`src/rtl/alu_pkg.sv`:
```
// ---------------------------------------------------------------------------
// alu_pkg
// Shared constants for the ALU issue path.
//   - 4-bit ALU opcode encodings consumed by the EX stage (0101 is unused)
//   - RV32I major opcodes and funct3/funct7 field values used by the decoder
//   - skid buffer occupancy states for the issue stage
//   - helpers that map funct3/funct7 onto an ALU opcode
// ---------------------------------------------------------------------------
package alu_pkg;

    // ALU opcodes
    localparam logic [3:0] ADD            = 4'b0000;
    localparam logic [3:0] SUB            = 4'b0001;
    localparam logic [3:0] AND            = 4'b0010;
    localparam logic [3:0] OR             = 4'b0011;
    localparam logic [3:0] XOR            = 4'b0100;
    localparam logic [3:0] SHL_LOGICAL    = 4'b0110;
    localparam logic [3:0] SHR_LOGICAL    = 4'b0111;
    localparam logic [3:0] SHR_ARITHMETIC = 4'b1000;
    localparam logic [3:0] LESS_THAN      = 4'b1001;

    // RV32I major opcodes handled by the ALU
    localparam logic [6:0] OPC_OP     = 7'b0110011;
    localparam logic [6:0] OPC_OP_IMM = 7'b0010011;
    localparam logic [6:0] OPC_LUI    = 7'b0110111;

    // funct3 values shared by OP and OP-IMM
    localparam logic [2:0] F3_ADD_SUB = 3'b000;
    localparam logic [2:0] F3_SLL     = 3'b001;
    localparam logic [2:0] F3_SLT     = 3'b010;
    localparam logic [2:0] F3_SLTU    = 3'b011;
    localparam logic [2:0] F3_XOR     = 3'b100;
    localparam logic [2:0] F3_SRL_SRA = 3'b101;
    localparam logic [2:0] F3_OR      = 3'b110;
    localparam logic [2:0] F3_AND     = 3'b111;

    // funct7 values (also imm[11:5] for immediate shifts)
    localparam logic [6:0] F7_BASE = 7'b0000000;
    localparam logic [6:0] F7_ALT  = 7'b0100000;

    // How many instructions the issue stage currently holds
    typedef enum logic [1:0] {
        SKID_EMPTY = 2'd0,
        SKID_ONE   = 2'd1,
        SKID_FULL  = 2'd2
    } skid_state_e;

    // funct7 is only free to be F7_ALT for ADD/SUB and SRL/SRA; SLTU is never supported
    function automatic logic funct7Legal(input logic [2:0] funct3, input logic [6:0] funct7);
        logic ok;
        case (funct3)
            F3_SLTU:                ok = 1'b0;
            F3_ADD_SUB, F3_SRL_SRA: ok = (funct7 == F7_BASE) || (funct7 == F7_ALT);
            default:                ok = (funct7 == F7_BASE);
        endcase
        return ok;
    endfunction

    // Maps funct3 (with funct7 selecting the SUB/SRA variants) to an ALU opcode
    function automatic logic [3:0] selectAluOp(input logic [2:0] funct3, input logic [6:0] funct7);
        logic [3:0] op;
        case (funct3)
            F3_ADD_SUB: op = (funct7 == F7_ALT) ? SUB : ADD;
            F3_SLL:     op = SHL_LOGICAL;
            F3_SLT:     op = LESS_THAN;
            F3_SLTU:    op = ADD;
            F3_XOR:     op = XOR;
            F3_SRL_SRA: op = (funct7 == F7_ALT) ? SHR_ARITHMETIC : SHR_LOGICAL;
            F3_OR:      op = OR;
            F3_AND:     op = AND;
            default:    op = ADD;
        endcase
        return op;
    endfunction

endpackage

```
`src/rtl/alu_issue_stage_if.sv`:
```
// ---------------------------------------------------------------------------
// alu_issue_stage_if
// Handshake bundle around the ALU issue stage.
//   in_valid/in_ready  + instr, rs1_data, rs2_data   : instruction side
//   out_valid/out_ready + opcode, operand_0, operand_1, rd, illegal : ALU side
// Modports:
//   master - surrounding pipeline: supplies instructions, consumes ALU ops
//   slave  - the issue stage itself
// ---------------------------------------------------------------------------
interface alu_issue_stage_if #(
    parameter int XLEN = 32
) ();
    logic            in_valid;
    logic            in_ready;
    logic [31:0]     instr;
    logic [XLEN-1:0] rs1_data;
    logic [XLEN-1:0] rs2_data;
    logic            out_valid;
    logic            out_ready;
    logic [3:0]      opcode;
    logic [XLEN-1:0] operand_0;
    logic [XLEN-1:0] operand_1;
    logic [4:0]      rd;
    logic            illegal;

    modport master (
        output in_valid, instr, rs1_data, rs2_data, out_ready,
        input  in_ready, out_valid, opcode, operand_0, operand_1, rd, illegal
    );

    modport slave (
        input  in_valid, instr, rs1_data, rs2_data, out_ready,
        output in_ready, out_valid, opcode, operand_0, operand_1, rd, illegal
    );
endinterface

```
`src/rtl/alu_decode.sv`:
```
// ---------------------------------------------------------------------------
// alu_decode
// Purely combinational RV32I -> ALU decoder.
//   i_instr     : instruction word
//   i_rs1Data   : x[rs1]
//   i_rs2Data   : x[rs2]
//   o_opcode    : 4-bit ALU opcode
//   o_operand0  : first ALU operand
//   o_operand1  : second ALU operand
//   o_rd        : destination register
//   o_illegal   : instruction cannot be executed by the ALU
// Illegal instructions come out as ADD 0,0 -> x0 so they retire harmlessly.
// ---------------------------------------------------------------------------
module alu_decode
    import alu_pkg::*;
#(
    parameter int XLEN = 32
) (
    input  logic [31:0]     i_instr,
    input  logic [XLEN-1:0] i_rs1Data,
    input  logic [XLEN-1:0] i_rs2Data,
    output logic [3:0]      o_opcode,
    output logic [XLEN-1:0] o_operand0,
    output logic [XLEN-1:0] o_operand1,
    output logic [4:0]      o_rd,
    output logic            o_illegal
);

    logic [6:0]      w_major;
    logic [2:0]      w_funct3;
    logic [6:0]      w_funct7;
    logic            w_isShift;
    logic [XLEN-1:0] w_immSext;
    logic [XLEN-1:0] w_shamt;
    logic [XLEN-1:0] w_luiImm;
    logic [3:0]      w_opcode;
    logic [XLEN-1:0] w_operand0;
    logic [XLEN-1:0] w_operand1;
    logic            w_illegal;
    logic            w_unusedRs1Field;

    assign w_major   = i_instr[6:0];
    assign w_funct3  = i_instr[14:12];
    assign w_funct7  = i_instr[31:25];
    assign w_isShift = (w_funct3 == F3_SLL) || (w_funct3 == F3_SRL_SRA);
    assign w_immSext = {{(XLEN-12){i_instr[31]}}, i_instr[31:20]};
    assign w_shamt   = {{(XLEN-5){1'b0}}, i_instr[24:20]};
    assign w_luiImm  = {i_instr[31:12], 12'b0};

    // The rs1 index was already used upstream to read the register file
    assign w_unusedRs1Field = ^i_instr[19:15];

    // Raw decode by major opcode; immediate shifts reuse the OP funct7 rules on imm[11:5]
    always_comb begin
        w_opcode   = ADD;
        w_operand0 = '0;
        w_operand1 = '0;
        w_illegal  = 1'b0;
        case (w_major)
            OPC_OP: begin
                w_operand0 = i_rs1Data;
                w_operand1 = i_rs2Data;
                w_opcode   = selectAluOp(w_funct3, w_funct7);
                w_illegal  = !funct7Legal(w_funct3, w_funct7);
            end
            OPC_OP_IMM: begin
                w_operand0 = i_rs1Data;
                if (w_isShift) begin
                    w_operand1 = w_shamt;
                    w_opcode   = selectAluOp(w_funct3, w_funct7);
                    w_illegal  = !funct7Legal(w_funct3, w_funct7);
                end else begin
                    w_operand1 = w_immSext;
                    w_opcode   = selectAluOp(w_funct3, F7_BASE);
                    w_illegal  = (w_funct3 == F3_SLTU);
                end
            end
            OPC_LUI: begin
                w_operand1 = w_luiImm;
            end
            default: begin
                w_illegal = 1'b1;
            end
        endcase
    end

    // Squash illegal instructions into a no-op write of zero to x0
    always_comb begin
        o_illegal  = w_illegal;
        o_opcode   = w_illegal ? ADD : w_opcode;
        o_operand0 = w_illegal ? '0 : w_operand0;
        o_operand1 = w_illegal ? '0 : w_operand1;
        o_rd       = w_illegal ? 5'd0 : i_instr[11:7];
    end

endmodule

```
`src/rtl/alu_issue_stage.sv`:
```
// ---------------------------------------------------------------------------
// alu_issue_stage
// ID/EX issue stage in front of the ALU: decodes one instruction per
// handshake and presents it on a registered output with a one-entry skid so
// the stage keeps full throughput under backpressure.
//   clk          : rising-edge clock
//   rst          : synchronous active-high reset
//   flush        : drop everything held in the stage
//   bus          : alu_issue_stage_if.slave (instruction in, ALU op out)
//   issued_count : saturating count of output handshakes (not cleared by flush)
// ---------------------------------------------------------------------------
module alu_issue_stage
    import alu_pkg::*;
#(
    parameter int XLEN  = 32,
    parameter int CNT_W = 16
) (
    input  logic               clk,
    input  logic               rst,
    input  logic               flush,
    alu_issue_stage_if.slave   bus,
    output logic [CNT_W-1:0]   issued_count
);

    skid_state_e r_state;
    skid_state_e w_nextState;

    logic [3:0]      r_opcode,    r_skidOpcode;
    logic [XLEN-1:0] r_operand0,  r_skidOperand0;
    logic [XLEN-1:0] r_operand1,  r_skidOperand1;
    logic [4:0]      r_rd,        r_skidRd;
    logic            r_illegal,   r_skidIllegal;
    logic [CNT_W-1:0] r_issuedCount;

    logic [3:0]      w_decOpcode;
    logic [XLEN-1:0] w_decOperand0;
    logic [XLEN-1:0] w_decOperand1;
    logic [4:0]      w_decRd;
    logic            w_decIllegal;

    logic w_inReady;
    logic w_outValid;
    logic w_accept;
    logic w_drain;
    logic w_loadOutFromDecode;
    logic w_loadOutFromSkid;
    logic w_loadSkid;

    alu_decode #(.XLEN(XLEN)) u_decode (
        .i_instr    (bus.instr),
        .i_rs1Data  (bus.rs1_data),
        .i_rs2Data  (bus.rs2_data),
        .o_opcode   (w_decOpcode),
        .o_operand0 (w_decOperand0),
        .o_operand1 (w_decOperand1),
        .o_rd       (w_decRd),
        .o_illegal  (w_decIllegal)
    );

    // Both handshake flags are pure decodes of the state register, so neither
    // has a combinational path from the downstream ready
    assign w_inReady  = (r_state != SKID_FULL);
    assign w_outValid = (r_state != SKID_EMPTY);
    assign w_accept   = bus.in_valid && w_inReady;
    assign w_drain    = w_outValid && bus.out_ready;

    // Occupancy register
    always_ff @(posedge clk) begin
        if (rst) begin
            r_state <= SKID_EMPTY;
        end else begin
            r_state <= w_nextState;
        end
    end

    // Occupancy moves up on accept, down on drain; flush empties the stage
    always_comb begin
        w_nextState = r_state;
        if (flush) begin
            w_nextState = SKID_EMPTY;
        end else begin
            case (r_state)
                SKID_EMPTY: if (w_accept) w_nextState = SKID_ONE;
                SKID_ONE: begin
                    if (w_drain && !w_accept)      w_nextState = SKID_EMPTY;
                    else if (!w_drain && w_accept) w_nextState = SKID_FULL;
                end
                SKID_FULL:  if (w_drain) w_nextState = SKID_ONE;
                default:    w_nextState = SKID_EMPTY;
            endcase
        end
    end

    // Datapath load enables: the output register refills from the decoder when
    // it is free or draining, from the skid when the skid is occupied; the skid
    // only captures when the output register is stalled
    always_comb begin
        w_loadOutFromDecode = 1'b0;
        w_loadOutFromSkid   = 1'b0;
        w_loadSkid          = 1'b0;
        if (!flush) begin
            case (r_state)
                SKID_EMPTY: w_loadOutFromDecode = w_accept;
                SKID_ONE: begin
                    w_loadOutFromDecode = w_accept && w_drain;
                    w_loadSkid          = w_accept && !w_drain;
                end
                SKID_FULL:  w_loadOutFromSkid = w_drain;
                default: ;
            endcase
        end
    end

    // Output and skid payload registers
    always_ff @(posedge clk) begin
        if (rst) begin
            r_opcode       <= ADD;
            r_operand0     <= '0;
            r_operand1     <= '0;
            r_rd           <= 5'd0;
            r_illegal      <= 1'b0;
            r_skidOpcode   <= ADD;
            r_skidOperand0 <= '0;
            r_skidOperand1 <= '0;
            r_skidRd       <= 5'd0;
            r_skidIllegal  <= 1'b0;
        end else begin
            if (w_loadOutFromDecode) begin
                r_opcode   <= w_decOpcode;
                r_operand0 <= w_decOperand0;
                r_operand1 <= w_decOperand1;
                r_rd       <= w_decRd;
                r_illegal  <= w_decIllegal;
            end else if (w_loadOutFromSkid) begin
                r_opcode   <= r_skidOpcode;
                r_operand0 <= r_skidOperand0;
                r_operand1 <= r_skidOperand1;
                r_rd       <= r_skidRd;
                r_illegal  <= r_skidIllegal;
            end
            if (w_loadSkid) begin
                r_skidOpcode   <= w_decOpcode;
                r_skidOperand0 <= w_decOperand0;
                r_skidOperand1 <= w_decOperand1;
                r_skidRd       <= w_decRd;
                r_skidIllegal  <= w_decIllegal;
            end
        end
    end

    // Issue counter; a handshake in a flush cycle still counts, flush never clears it
    always_ff @(posedge clk) begin
        if (rst) begin
            r_issuedCount <= '0;
        end else if (w_drain && (r_issuedCount != {CNT_W{1'b1}})) begin
            r_issuedCount <= r_issuedCount + 1'b1;
        end
    end

    assign bus.in_ready  = w_inReady;
    assign bus.out_valid = w_outValid;
    assign bus.opcode    = r_opcode;
    assign bus.operand_0 = r_operand0;
    assign bus.operand_1 = r_operand1;
    assign bus.rd        = r_rd;
    assign bus.illegal   = r_illegal;
    assign issued_count  = r_issuedCount;

endmodule

```
`src/flat_wrapper.sv`:
```
// flat-port wrapper written by rule: the top's interface ports become plain ports
module alu_issue_stage_flat import alu_pkg::*;
#(
    parameter int XLEN  = 32,
    parameter int CNT_W = 16
)
  (clk, rst, flush, issued_count, bus_in_valid, bus_instr, bus_rs1_data, bus_rs2_data, bus_out_ready, bus_in_ready, bus_out_valid, bus_opcode, bus_operand_0, bus_operand_1, bus_rd, bus_illegal);
  alu_issue_stage_if #(.XLEN(XLEN)) bus_i ();
  input  logic clk;
  input  logic rst;
  input  logic flush;
  output logic [CNT_W-1:0] issued_count;
  input wire logic [$bits(bus_i.in_valid)-1:0] bus_in_valid;
  input wire logic [$bits(bus_i.instr)-1:0] bus_instr;
  input wire logic [$bits(bus_i.rs1_data)-1:0] bus_rs1_data;
  input wire logic [$bits(bus_i.rs2_data)-1:0] bus_rs2_data;
  input wire logic [$bits(bus_i.out_ready)-1:0] bus_out_ready;
  output wire logic [$bits(bus_i.in_ready)-1:0] bus_in_ready;
  output wire logic [$bits(bus_i.out_valid)-1:0] bus_out_valid;
  output wire logic [$bits(bus_i.opcode)-1:0] bus_opcode;
  output wire logic [$bits(bus_i.operand_0)-1:0] bus_operand_0;
  output wire logic [$bits(bus_i.operand_1)-1:0] bus_operand_1;
  output wire logic [$bits(bus_i.rd)-1:0] bus_rd;
  output wire logic [$bits(bus_i.illegal)-1:0] bus_illegal;
  assign bus_i.in_valid = bus_in_valid;
  assign bus_i.instr = bus_instr;
  assign bus_i.rs1_data = bus_rs1_data;
  assign bus_i.rs2_data = bus_rs2_data;
  assign bus_i.out_ready = bus_out_ready;
  assign bus_in_ready = bus_i.in_ready;
  assign bus_out_valid = bus_i.out_valid;
  assign bus_opcode = bus_i.opcode;
  assign bus_operand_0 = bus_i.operand_0;
  assign bus_operand_1 = bus_i.operand_1;
  assign bus_rd = bus_i.rd;
  assign bus_illegal = bus_i.illegal;
  alu_issue_stage #(.XLEN(XLEN), .CNT_W(CNT_W)) u_core (.clk(clk), .rst(rst), .flush(flush), .bus(bus_i), .issued_count(issued_count));
endmodule
```
`config.mk`:
```
export PLATFORM = asap7
export DESIGN_NAME = alu_issue_stage_flat
export DESIGN_NICKNAME = d
export VERILOG_FILES = /design/src/rtl/alu_pkg.sv /design/src/rtl/alu_issue_stage_if.sv /design/src/rtl/alu_decode.sv /design/src/rtl/alu_issue_stage.sv /design/src/flat_wrapper.sv
export SDC_FILE = /design/constraint.sdc
export NUM_CORES = 1
export LEC_CHECK = 0
export ABC_AREA = 1
export BUFFER_PORTS_ARGS = -buffer_cell BUFx2_ASAP7_75t_R
export CAP_MARGIN = 20
export CORE_MARGIN = 3
export CORE_UTILIZATION = 50
export CORNER = TC
export DETAILED_ROUTE_END_ITERATION = 10
export PLACE_DENSITY = 0.71
export SYNTH_ARGS = -nofsm -noshare
export SYNTH_HDL_FRONTEND = slang
export SYNTH_HIERARCHICAL = 1
export SYNTH_MINIMUM_KEEP_SIZE = 0
export SYNTH_SLANG_ARGS = --single-unit
export TNS_END_PERCENT = 5
```
`constraint.sdc`:
```
# times in ps, capacitances in fF
create_clock -name clk -period 400 [get_ports clk]
set_clock_uncertainty 10 [all_clocks]
set_input_delay 80 -clock clk [delete_from_list [all_inputs] [get_ports clk]]
set_output_delay 80 -clock clk [all_outputs]
set_load 5 [all_outputs]
```
==> impl_metrics.csv, run 1 <==
group,metric,value,unit
route,num_vias,11100,
synthesis,synth_nets,1419,
route,avgRoutedWirePerCell,2.26,um
worst_setup_path,cp_data_required_time,310,ps
synthesis,synth_cell_types,30,
sta,rsz0062_at_grt,"no",
route,detailedRoute.firstIterationViolations,117,
grt,track_usage,7.84,%
floorplanning,io_pins,193,
sta,finalCritPeriodShare,90.1,%
sta,setup_viol,0,
clock_tree,cts_tree,"built",
synthesis,synth_area,152,um2
synthesis,synth_compound_area_share,26.0,%
synthesis,synth_warnings,34,
worst_setup_path,crit_fanout,7,
synthesis,synth_comb_area_leader,"simple AND/OR/NAND/NOR gates",
worst_setup_path,rr_worst_depth,6,
floorplanning,dieHeight,23.5,um
sta,tightestPinTransition,232,ps
floorplanning,initial_core_util,51.5,%
synthesis,synth_cells,1318,
worst_setup_path,end_kind,"output pin",
grt,grt-ovfl-total,0,
worst_setup_path,critPathArrivalTime,271,ps
worst_setup_path,crit_type,"flip-flop to output pin",
clock_tree,clkTransAtPathRegs,18,ps
min_path,min_to,"u_core/issued_count[11]",
worst_setup_path,rr_startpoint,"u_core/r_state[0]",
sta,fmax,2770,MHz
final_layout,seq_area,48.4,um2
clock_tree,cts.sinks,166,
grt,grt_pass1_vias,10300,
final_layout,fillers,1716,
worst_setup_path,reg2reg_setup_slack,78,ps
placed_design,dp_hpwl,2660,um
min_path,min_path_type,"input port to flip-flop",
min_path,hold_start,"rst",
final_layout,diodes,0,
sta,tns,0,ps
power_and_ir_drop,p_leak,166,nW
clock_tree,cts_buffers,17,
clock_tree,hold_buffers,0,
clock_tree,cts_resized,0,
floorplanning,die_area,550,um2
grt,grt_max_degree,79,
clock_tree,postCtsSetupBuffers,0,
job,maxCapViolCount,0,
grt,grt_pass1_wl,5580,um
floorplanning,core_area,296,um2
floorplanning,die_w,23.5,um
route,drt-total-wl,3630,um
worst_setup_path,cp-start-kind,"flip-flop",
synthesis,avgSynthCellArea,0.116,um2
clock_tree,clockBufferDepth,2,
final_layout,final_nets,1569,
final_layout,area.growth.synth_to_final,12.1,%
route,drc,0,
synthesis,synth-seq-cells,166,
route,drt-pass1-iter-count,4,
sta,finalMaxSlewViolations,0,
placed_design,port_buffers,192,
power_and_ir_drop,ir_worst_vdd,0.00311,V
synthesis,yosysSeqAreaShare,31.7,%
synthesis,synthAdderAreaFrac,0,%
route,ant_nets,0,
run_status,status,"finished, final reports clean",
clock_tree,ctsRootBufferMaster,"BUFx4",
synthesis,synth_xor_area_share,0.210,%
final_layout,multi_input_area,83.7,um2
sta,min_period,360,ps
sta,hold_viol_final,0,
route,viasPerCell,6.89,
sta,slew_headroom,27.6,%
placed_design,gp_congestion,0.542,
final_layout,final_common_cell,"INVx1",
final_layout,drive_gt1_share,26.3,%
final_layout,final_cells,1607,
final_layout,layout_common_cells,"231 x INVx1, 211 x AOI21x1, 192 x BUFx2",
clock_tree,clk_latency,87,ps
floorplanning,rows,63,
power_and_ir_drop,powerDensity,6530,mW/mm2
final_layout,final_util,57.8,%
placed_design,dp_cells,1575,
worst_setup_path,r2r_end,"u_core/bus.operand_0[16]",
clock_tree,htree_levels,4,
synthesis,yosys.area_share.simple,28.7,%
min_path,min_path_cells,2,
power breakdown:
| group | switching, W | total (W) | internal [W] | leakage (nW) |
|---|---|---|---|---|
| clock | 0.000207 | 0.000520 | 0.000313 | 9.69 |
| combinational | 0.0000661 | 0.0000985 | 0.0000323 | 120 |
| sequential | 0.00000162 | 0.000497 | 0.000496 | 36.3 |
| total | 0.000275 | 0.00112 | 0.000841 | 166 |
per-stage QoR:
stage | hold WS [ps] | worst slack (ps) | total power [W] | cell area [um2]
floorplan | 47.2 | 44.1 | 0.000593 | 152
global placement | 49.2 | 16.0 | 0.000613 | 164
detailed placement | 51.1 | 12.9 | 0.000613 | 164
CTS | 14.7 | 37.4 | 0.00112 | 171
global route | 15.3 | 27.1 | 0.00114 | 171
finish | 18.5 | 39.5 | 0.00112 | 171
registers in the layout, summed over array words and instances, names as in the netlist:
| signal | cells |
|---|---|
| u_core/bus.illegal | 1 |
| u_core/bus.opcode | 4 |
| u_core/bus.operand_0 | 32 |
| u_core/bus.operand_1 | 32 |
| u_core/bus.rd | 5 |
| u_core/issued_count | 16 |
| u_core/r_skidIllegal | 1 |
| u_core/r_skidOpcode | 4 |
| u_core/r_skidOperand0 | 32 |
| u_core/r_skidOperand1 | 32 |
| u_core/r_skidRd | 5 |
| u_core/r_state | 2 |
layer usage:
metal  global-route usage, %  wire [um]  vias up
M1                         -          -     4486
M2                      16.8       1360     5909
M3                      14.4       1620      562
M4                      4.93        492      114
M5                      2.46        159        0
M6                         0          0        0
M7                         0          0        -
kinds of logic after synthesis:
kind of cell,after synthesis
AOI/OAI and AO/OA,346
xor gates and xnor gates,2
buffers and inverters,337
DFF,166
and+or+nand+nor,467
worst max path at each step:
stage | cells past startpoint | slack (ps) | to | start
floorplan | 12 | 44 | u_core/bus.operand_0[8] | bus_instr[13]
detailed placement | 13 | 13 | u_core/bus.operand_0[8] | bus_instr[14]
global placement | 12 | 16 | u_core/bus.operand_0[8] | bus_instr[13]
global route | 2 | 27 | bus_in_ready | u_core/r_state[0]
CTS | 2 | 37 | bus_in_ready | u_core/r_state[0]
finish | 2 | 40 | bus_in_ready | u_core/r_state[0]
worst max-delay path, stage by stage (launching register included):
cell and delay (ps):
DFFHQNx1 84, NAND2x1 56, BUFx2 42
layout make-up:
| type | count | area share (%) |
|---|---|---|
| Clock buffer | 25 | 3.34 |
| Clock inverter | 7 | 0.444 |
| Inverter | 240 | 6.23 |
| Multi-Input combinational cell | 815 | 49.0 |
| Sequential cell | 166 | 28.3 |
| Tap cell | 126 | 2.15 |
| Timing Repair Buffer | 228 | 10.5 |
synth_stat cells:
cell        n  share of area (%)
NAND2x1   112                6.4
AO21x1      2               0.11
AOI22x1    16                1.5
OR4x1      29                1.9
AND2x2      9               0.52
AOI21x1   211                 16
BUFx2      61                2.9
AND4x1     11               0.74
AND3x2      1              0.067
INVx2       6               0.23
BUFx4f      2               0.15
NOR2x2     23                2.2
NOR3x1      2               0.21
INVx3       1              0.048
OA21x2     78                5.2
OR3x1       2               0.11
BUFx3      14               0.80
BUFx6f      8               0.77
NAND2x2     7               0.67
BUFx12f     9                1.5
BUFx4       3               0.20
NAND3x1     4               0.42
NOR2x1    160                9.2
AND3x1    106                6.1
AND2x4      1              0.096
DFFHQNx1  166                 32
INVx1     233                6.7
XOR2x2      2               0.21
AOI211x1    1               0.11
OAI21x1    38                2.9
Note: power is estimated with default switching activity, not from simulation.
==> run 2, diff against run 1 <==
==> constraint.sdc (replaced) <==
# times in ps, capacitances in fF
create_clock -name clk -period 350 [get_ports clk]
set_clock_uncertainty 10 [all_clocks]
set_input_delay 70 -clock clk [delete_from_list [all_inputs] [get_ports clk]]
set_output_delay 70 -clock clk [all_outputs]
set_load 5 [all_outputs]
==> run 2 against run 1 <==
Global-route usage rose by 0.12 points. Die area is the same. Setup slack worse by 22 ps. Critical endpoint unchanged. Sequential power is 14% higher. Via count is 0.89% higher. Total power up 12%. Cell count rose by 1.4%. Hold slack lost 1.8 ps. First-iteration DRC count increased by 33%. Flip-flop and latch count unchanged.
==> impl_metrics.csv, run 2 (synthesis results as in run 1) <==
group,metric,value,unit
route,wl_m2,1390,um
final_layout,final_nets,1591,
floorplanning,initial_core_util,51.5,%
route,viasPerCell,6.86,
clock_tree,clockBufferDepth,2,
floorplanning,core_area,296,um2
route,drt-total-wl,3670,um
worst_setup_path,crit_buf_inv,2,
grt,grt_pass1_vias,10500,
clock_tree,ctsRootBufferMaster,"BUFx4",
worst_setup_path,end_kind,"output pin",
clock_tree,postCtsSetupBuffers,0,
placed_design,post_dp_cell_area,167,um2
final_layout,area.growth.synth_to_final,14.1,%
route,m4_length,487,um
worst_setup_path,critPathTopFamily,"flip-flops",
clock_tree,cts_tree,"built",
sta,finalMaxSlewViolations,0,
sta,min_period,333,ps
clock_tree,cts.sinks,166,
worst_setup_path,cp_data_required_time,270,ps
grt,grt_max_degree,80,
final_layout,layout_common_cells,"231 x INVx1, 211 x AOI21x1, 191 x BUFx2",
floorplanning,io_pins,193,
route,route.m3.wl,1630,um
final_layout,final_common_cell,"INVx1",
grt,grt_pass1_wl,5670,um
final_layout,final_cells,1629,
placed_design,place_ws,-12.7,ps
final_layout,drive_gt1_share,27.5,%
floorplanning,die_w,23.5,um
power_and_ir_drop,p_leak,171,nW
sta,fmax,3010,MHz
grt,track_usage,7.96,%
clock_tree,htree_levels,4,
final_layout,fillers,1731,
floorplanning,die_area,550,um2
route,drt-pass1-iter-count,4,
clock_tree,clkTransAtPathRegs,18,ps
run_status,status,"finished, final reports clean",
clock_tree,clk_latency,86,ps
power_and_ir_drop,ir_worst_vdd,0.00465,V
worst_setup_path,cp-start-kind,"flip-flop",
placed_design,dp_hpwl,2730,um
route,avgRoutedWirePerCell,2.25,um
final_layout,final_util,58.8,%
worst_setup_path,reg2reg_setup_slack,39,ps
placed_design,dp_cells,1597,
sta,tightestPinTransition,252,ps
final_layout,seq_area,48.4,um2
worst_setup_path,slowest_stage,"DFFHQNx2",
final_layout,multi_input_area,83.8,um2
route,num_vias,11200,
route,drc,0,
grt,grt-ovfl-total,0,
sta,finalCritPeriodShare,95.0,%
power_and_ir_drop,powerDensity,7160,mW/mm2
sta,slew_headroom,21.3,%
sta,rsz0062_at_grt,"no",
job,maxCapViolCount,0,
route,ant_nets,0,
sta,setup_viol,0,
clock_tree,cts_buffers,17,
sta,setup_slack,17.5,ps
floorplanning,dieHeight,23.5,um
worst_setup_path,critPathArrivalTime,253,ps
worst_setup_path,cp_cell_sequence,"INVx1 -> NAND2x2 -> BUFx2",
final_layout,design_area,174,um2
placed_design,port_buffers,192,
floorplanning,rows,63,
worst_setup_path,crit_fanout,8,
worst_setup_path,crit_type,"flip-flop to output pin",
worst_setup_path,max_stage_delay,74,ps
min_path,min_path_type,"input port to flip-flop",
placed_design,gp_congestion,0.547,
route,detailedRoute.firstIterationViolations,156,
final_layout,diodes,0,
sta,hold_viol_final,0,
clock_tree,hold_buffers,0,
sta,hold_ws,16.6,ps
==> run 2: what timing repair did <==
action                                  CTS  global route
hold endpoints to repair                  0             0
pin swaps                                 0             0
resized for setup                         1             1
endpoints found under the setup margin    1             1
gates cloned                              0             0
==> run 2: final timing paths <==
check                                from                 endpoint  cells past startpoint
setup / recovery        u_core/r_state[1]             bus_in_ready                      3
hold / removal               bus_in_valid        u_core/r_state[1]                      3
setup reg to reg        u_core/r_state[0]  u_core/bus.operand_0[2]                      6
hold reg to reg   u_core/issued_count[15]  u_core/issued_count[15]                      1
==> run 2: tightest hold or removal path: cells and delay by family <==
| kind | cells | cell delay, ps |
|---|---|---|
| buffers and inverters | 1 | 20 |
| AOI/OAI and AO/OA | 1 | 22 |
| and+or+nand+nor | 1 | 18 |
==> run 2: power breakdown <==
group / leakage [nW] / internal [W] / switching [W]
combinational: 126 / 0.0000422 / 0.0000775
clock: 8.80 / 0.000311 / 0.000248
sequential: 36.4 / 0.000566 / 0.00000146
==> run 2: per-layer routing <==
layer | track usage (%) | share of wire, % | vias up
M1 | - | - | 4530
M2 | 17.4 | 38 | 5954
M3 | 14.6 | 45 | 568
M4 | 4.83 | 13 | 111
M5 | 2.28 | 4.1 | 6
M6 | 0 | 0.11 | 0
M7 | 0 | 0 | -
==> run 2: metrics by stage <==
| stage | power, W | TNS, ps |
|---|---|---|
| after CTS | 0.00125 | 0 |
| after floorplan | 0.000677 | 0 |
| after detailed placement | 0.000708 | -416 |
| after global routing | 0.00127 | 0 |
| final | 0.00125 | 0 |
| after global placement | 0.000707 | -140 |
==> run 2: area by class of cell <==
class	instances	area share, %
Inverter	240	6.12
Timing Repair Buffer	250	12.0
Multi-Input combinational cell	815	48.1
Clock inverter	11	1.04
Tap cell	126	2.11
Sequential cell	166	27.8
Clock buffer	21	2.76
==> run 3, diff against run 2 <==
--- a/config.mk
+++ b/config.mk
@@ -5,14 +5,15 @@
 export SDC_FILE = /design/constraint.sdc
 export NUM_CORES = 1
 export LEC_CHECK = 0
-export ABC_AREA = 1
 export BUFFER_PORTS_ARGS = -buffer_cell BUFx2_ASAP7_75t_R
 export CAP_MARGIN = 20
 export CORE_MARGIN = 3
 export CORE_UTILIZATION = 50
 export CORNER = TC
 export DETAILED_ROUTE_END_ITERATION = 10
-export PLACE_DENSITY = 0.71
+export MAX_ROUTING_LAYER = M5
+export PLACE_DENSITY = 0.72
+export SLEW_MARGIN = 20
 export SYNTH_ARGS = -nofsm -noshare
 export SYNTH_HDL_FRONTEND = slang
 export SYNTH_HIERARCHICAL = 1
==> run 3 against run 2 <==
Flip-flop and latch count stayed put. Design area is 15% lower. Synthesized area is 17% lower. First-iteration DRC count is 24% higher. Non-clock buffer count is 22 lower. Largest cell class unchanged. Critical path type unchanged. Critical endpoint is now bus_out_valid. Largest power group unchanged.
==> impl_metrics.csv, run 3 <==
group,metric,value,unit
run_status,status,"finished, final reports clean",
clock_tree,cts_tree,"built",
synthesis,synthTopCellsByArea,"DFFHQNx1 38%, AO22x1 8.2%, OA211x2 7.5%",
worst_setup_path,max_stage_delay,74,ps
synthesis,yosys.area.top_type_share,38.4,%
worst_setup_path,cp_cell_sequence,"AND2x2 -> INVx1 -> BUFx2",
clock_tree,cts.sinks,166,
floorplanning,initial_core_util,51.7,%
worst_setup_path,slowest_stage,"DFFHQNx1",
placed_design,dp_cells,1305,
sta,tns,0,ps
clock_tree,clockBufferDepth,2,
sta,setup_viol,0,
synthesis,synth_nets,1149,
worst_setup_path,crit_buf_inv,2,
route,route.m3.wl,1300,um
placed_design,gp_congestion,0.606,
synthesis,yosys.area.top_type,"DFFHQNx1",
final_layout,final_cells,1339,
route,detailedRoute.firstIterationViolations,193,
route,num_vias,9398,
worst_setup_path,end_kind,"output pin",
floorplanning,core_area,244,um2
final_layout,final_nets,1313,
floorplanning,die_w,21.9,um
synthesis,synth-seq-cells,166,
min_path,min_to,"u_core/issued_count[15]",
synthesis,synth_comb_area_leader,"compound AO/OA/AOI/OAI gates",
power_and_ir_drop,p_leak,151,nW
synthesis,synth_cells,1048,
synthesis,synthAdderAreaFrac,0,%
sta,finalCritPeriodShare,94.7,%
route,avgRoutedWirePerCell,2.32,um
grt,grt_pass1_vias,8626,
final_layout,layout_common_cells,"195 x BUFx2, 177 x INVx1, 166 x DFFHQNx1",
worst_setup_path,critPathTopFamily,"flip-flops",
min_path,hold_start,"rst",
worst_setup_path,rr_startpoint,"u_core/r_state[1]",
final_layout,area.growth.synth_to_final,17.2,%
floorplanning,die_area,478,um2
grt,grt-ovfl-total,0,
sta,min_period,331,ps
floorplanning,dieHeight,21.9,um
final_layout,diodes,0,
worst_setup_path,rr_worst_depth,5,
worst_setup_path,cp_data_required_time,270,ps
final_layout,multi_input_area,63.0,um2
final_layout,final_util,60.6,%
worst_setup_path,critPathArrivalTime,251,ps
synthesis,post-synth-top-count-cell,"INVx1",
clock_tree,clkTransAtPathRegs,19,ps
sta,rsz0062_at_grt,"no",
worst_setup_path,r2r_end,"u_core/r_skidOperand1[22]",
sta,tightestPinTransition,166,ps
floorplanning,io_pins,193,
sta,finalMaxSlewViolations,0,
route,drt-total-wl,3110,um
floorplanning,rows,57,
sta,slew_headroom,48.0,%
clock_tree,cts_resized,0,
synthesis,synth_common_cells,"178 x INVx1, 166 x DFFHQNx1, 83 x NAND2x1",
route,m4_length,386,um
synthesis,synth_xor_area_share,0.775,%
clock_tree,clk_latency,86,ps
synthesis,synth_warnings,34,
power_and_ir_drop,finalPower,0.00121,W
sta,fmax,3020,MHz
worst_setup_path,crit_type,"flip-flop to output pin",
worst_setup_path,cp-start-kind,"flip-flop",
placed_design,dp_hpwl,2250,um
synthesis,synth_compound_area_share,26.7,%
power_and_ir_drop,powerDensity,8170,mW/mm2
worst_setup_path,reg2reg_setup_slack,38,ps
final_layout,fillers,1328,
route,wl_m2,1280,um
grt,grt_max_degree,89,
final_layout,drive_gt1_share,40.2,%
grt,track_usage,9.86,%
synthesis,yosys_most_used_dff,"DFFHQNx1",
job,maxCapViolCount,0,
route,drt-pass1-iter-count,4,
placed_design,post_dp_cell_area,141,um2
synthesis,yosys.area_share.simple,22.5,%
synthesis,avgSynthCellArea,0.120,um2
final_layout,seq_area,48.4,um2
power_and_ir_drop,ir_worst_vdd,0.00338,V
clock_tree,cts_buffers,17,
grt,grt_pass1_wl,4700,um
placed_design,port_buffers,192,
clock_tree,htree_levels,4,
final_layout,final_common_cell,"BUFx2",
synthesis,async_flop_share,0,%
synthesis,synth_cell_types,32,
synthesis,synth_area,126,um2
min_path,min_path_type,"input port to flip-flop",
route,viasPerCell,7.02,
sta,hold_viol_final,0,
min_path,min_path_cells,3,
synthesis,yosysSeqAreaShare,38.4,%
worst_setup_path,crit_fanout,8,
route,ant_nets,0,
final_layout,design_area,148,um2
route,drc,0,
clock_tree,postCtsSetupBuffers,0,
clock_tree,ctsRootBufferMaster,"BUFx4",
==> run 3: worst max path at each step <==
stage / start / slack (ps) / to / cells past startpoint
after floorplan: bus_instr[14] / 28 / u_core/bus.opcode[2] / 10
after global placement: bus_instr[14] / 3 / u_core/bus.operand_1[3] / 9
after detailed placement: bus_instr[14] / 0.05 / u_core/bus.operand_1[3] / 9
after CTS: u_core/r_state[0] / 16 / bus_out_valid / 3
after global routing: u_core/r_state[0] / 6 / bus_out_valid / 3
final: u_core/r_state[0] / 19 / bus_out_valid / 3
==> run 3: report_power, final <==
group / internal (W) / switching [W]
Combinational: 0.0000451 / 0.0000513
Clock: 0.000292 / 0.000244
Sequential: 0.000569 / 0.00000388
Total: 0.000907 / 0.000299
==> run 3: area by class of cell <==
class | count | area share [%]
Clock inverter | 11 | 1.25
Sequential cell | 166 | 32.8
Multi-Input combinational cell | 619 | 42.7
Timing Repair Buffer | 228 | 12.6
Tap cell | 114 | 2.25
Inverter | 180 | 5.38
Clock buffer | 21 | 3.06
==> run 3: what timing repair did <==
item,4_1_cts,5_1_grt
hold endpoints to repair,3,0
hold buffers,2,0
setup endpoints to repair,0,0
==> run 3: layer usage <==
metal,track usage (%),share of wire (%),up-vias
M4,4.26,12,115
M6,-,0,0
M3,13.0,42,491
M5,2.43,4.6,0
M1,-,-,3816
M2,17.6,41,4976
M7,-,0,-
==> run 3: cells by family after synthesis <==
| family | Yosys count |
|---|---|
| and+or+nand+nor | 314 |
| AOI/OAI and AO/OA | 299 |
| buffers and inverters | 263 |
| DFF | 166 |
| xor gates and xnor gates | 6 |
==> run 3: worst register-to-register path: stages, from the launching register on <==
cell      delay (ps)
DFFHQNx1          65
NAND2x1           16
OR4x1             53
BUFx24            40
NAND2x1           81
OA211x2           32
==> run 3: per-stage QoR <==
stage                     worst slack [ps]  hold WS, ps
after detailed placement            0.0513         47.1
after CTS                             15.8         7.81
after global placement                3.05         46.7
after floorplan                       27.8         43.6
final                                 18.7         10.1
after global routing                  5.67         3.89
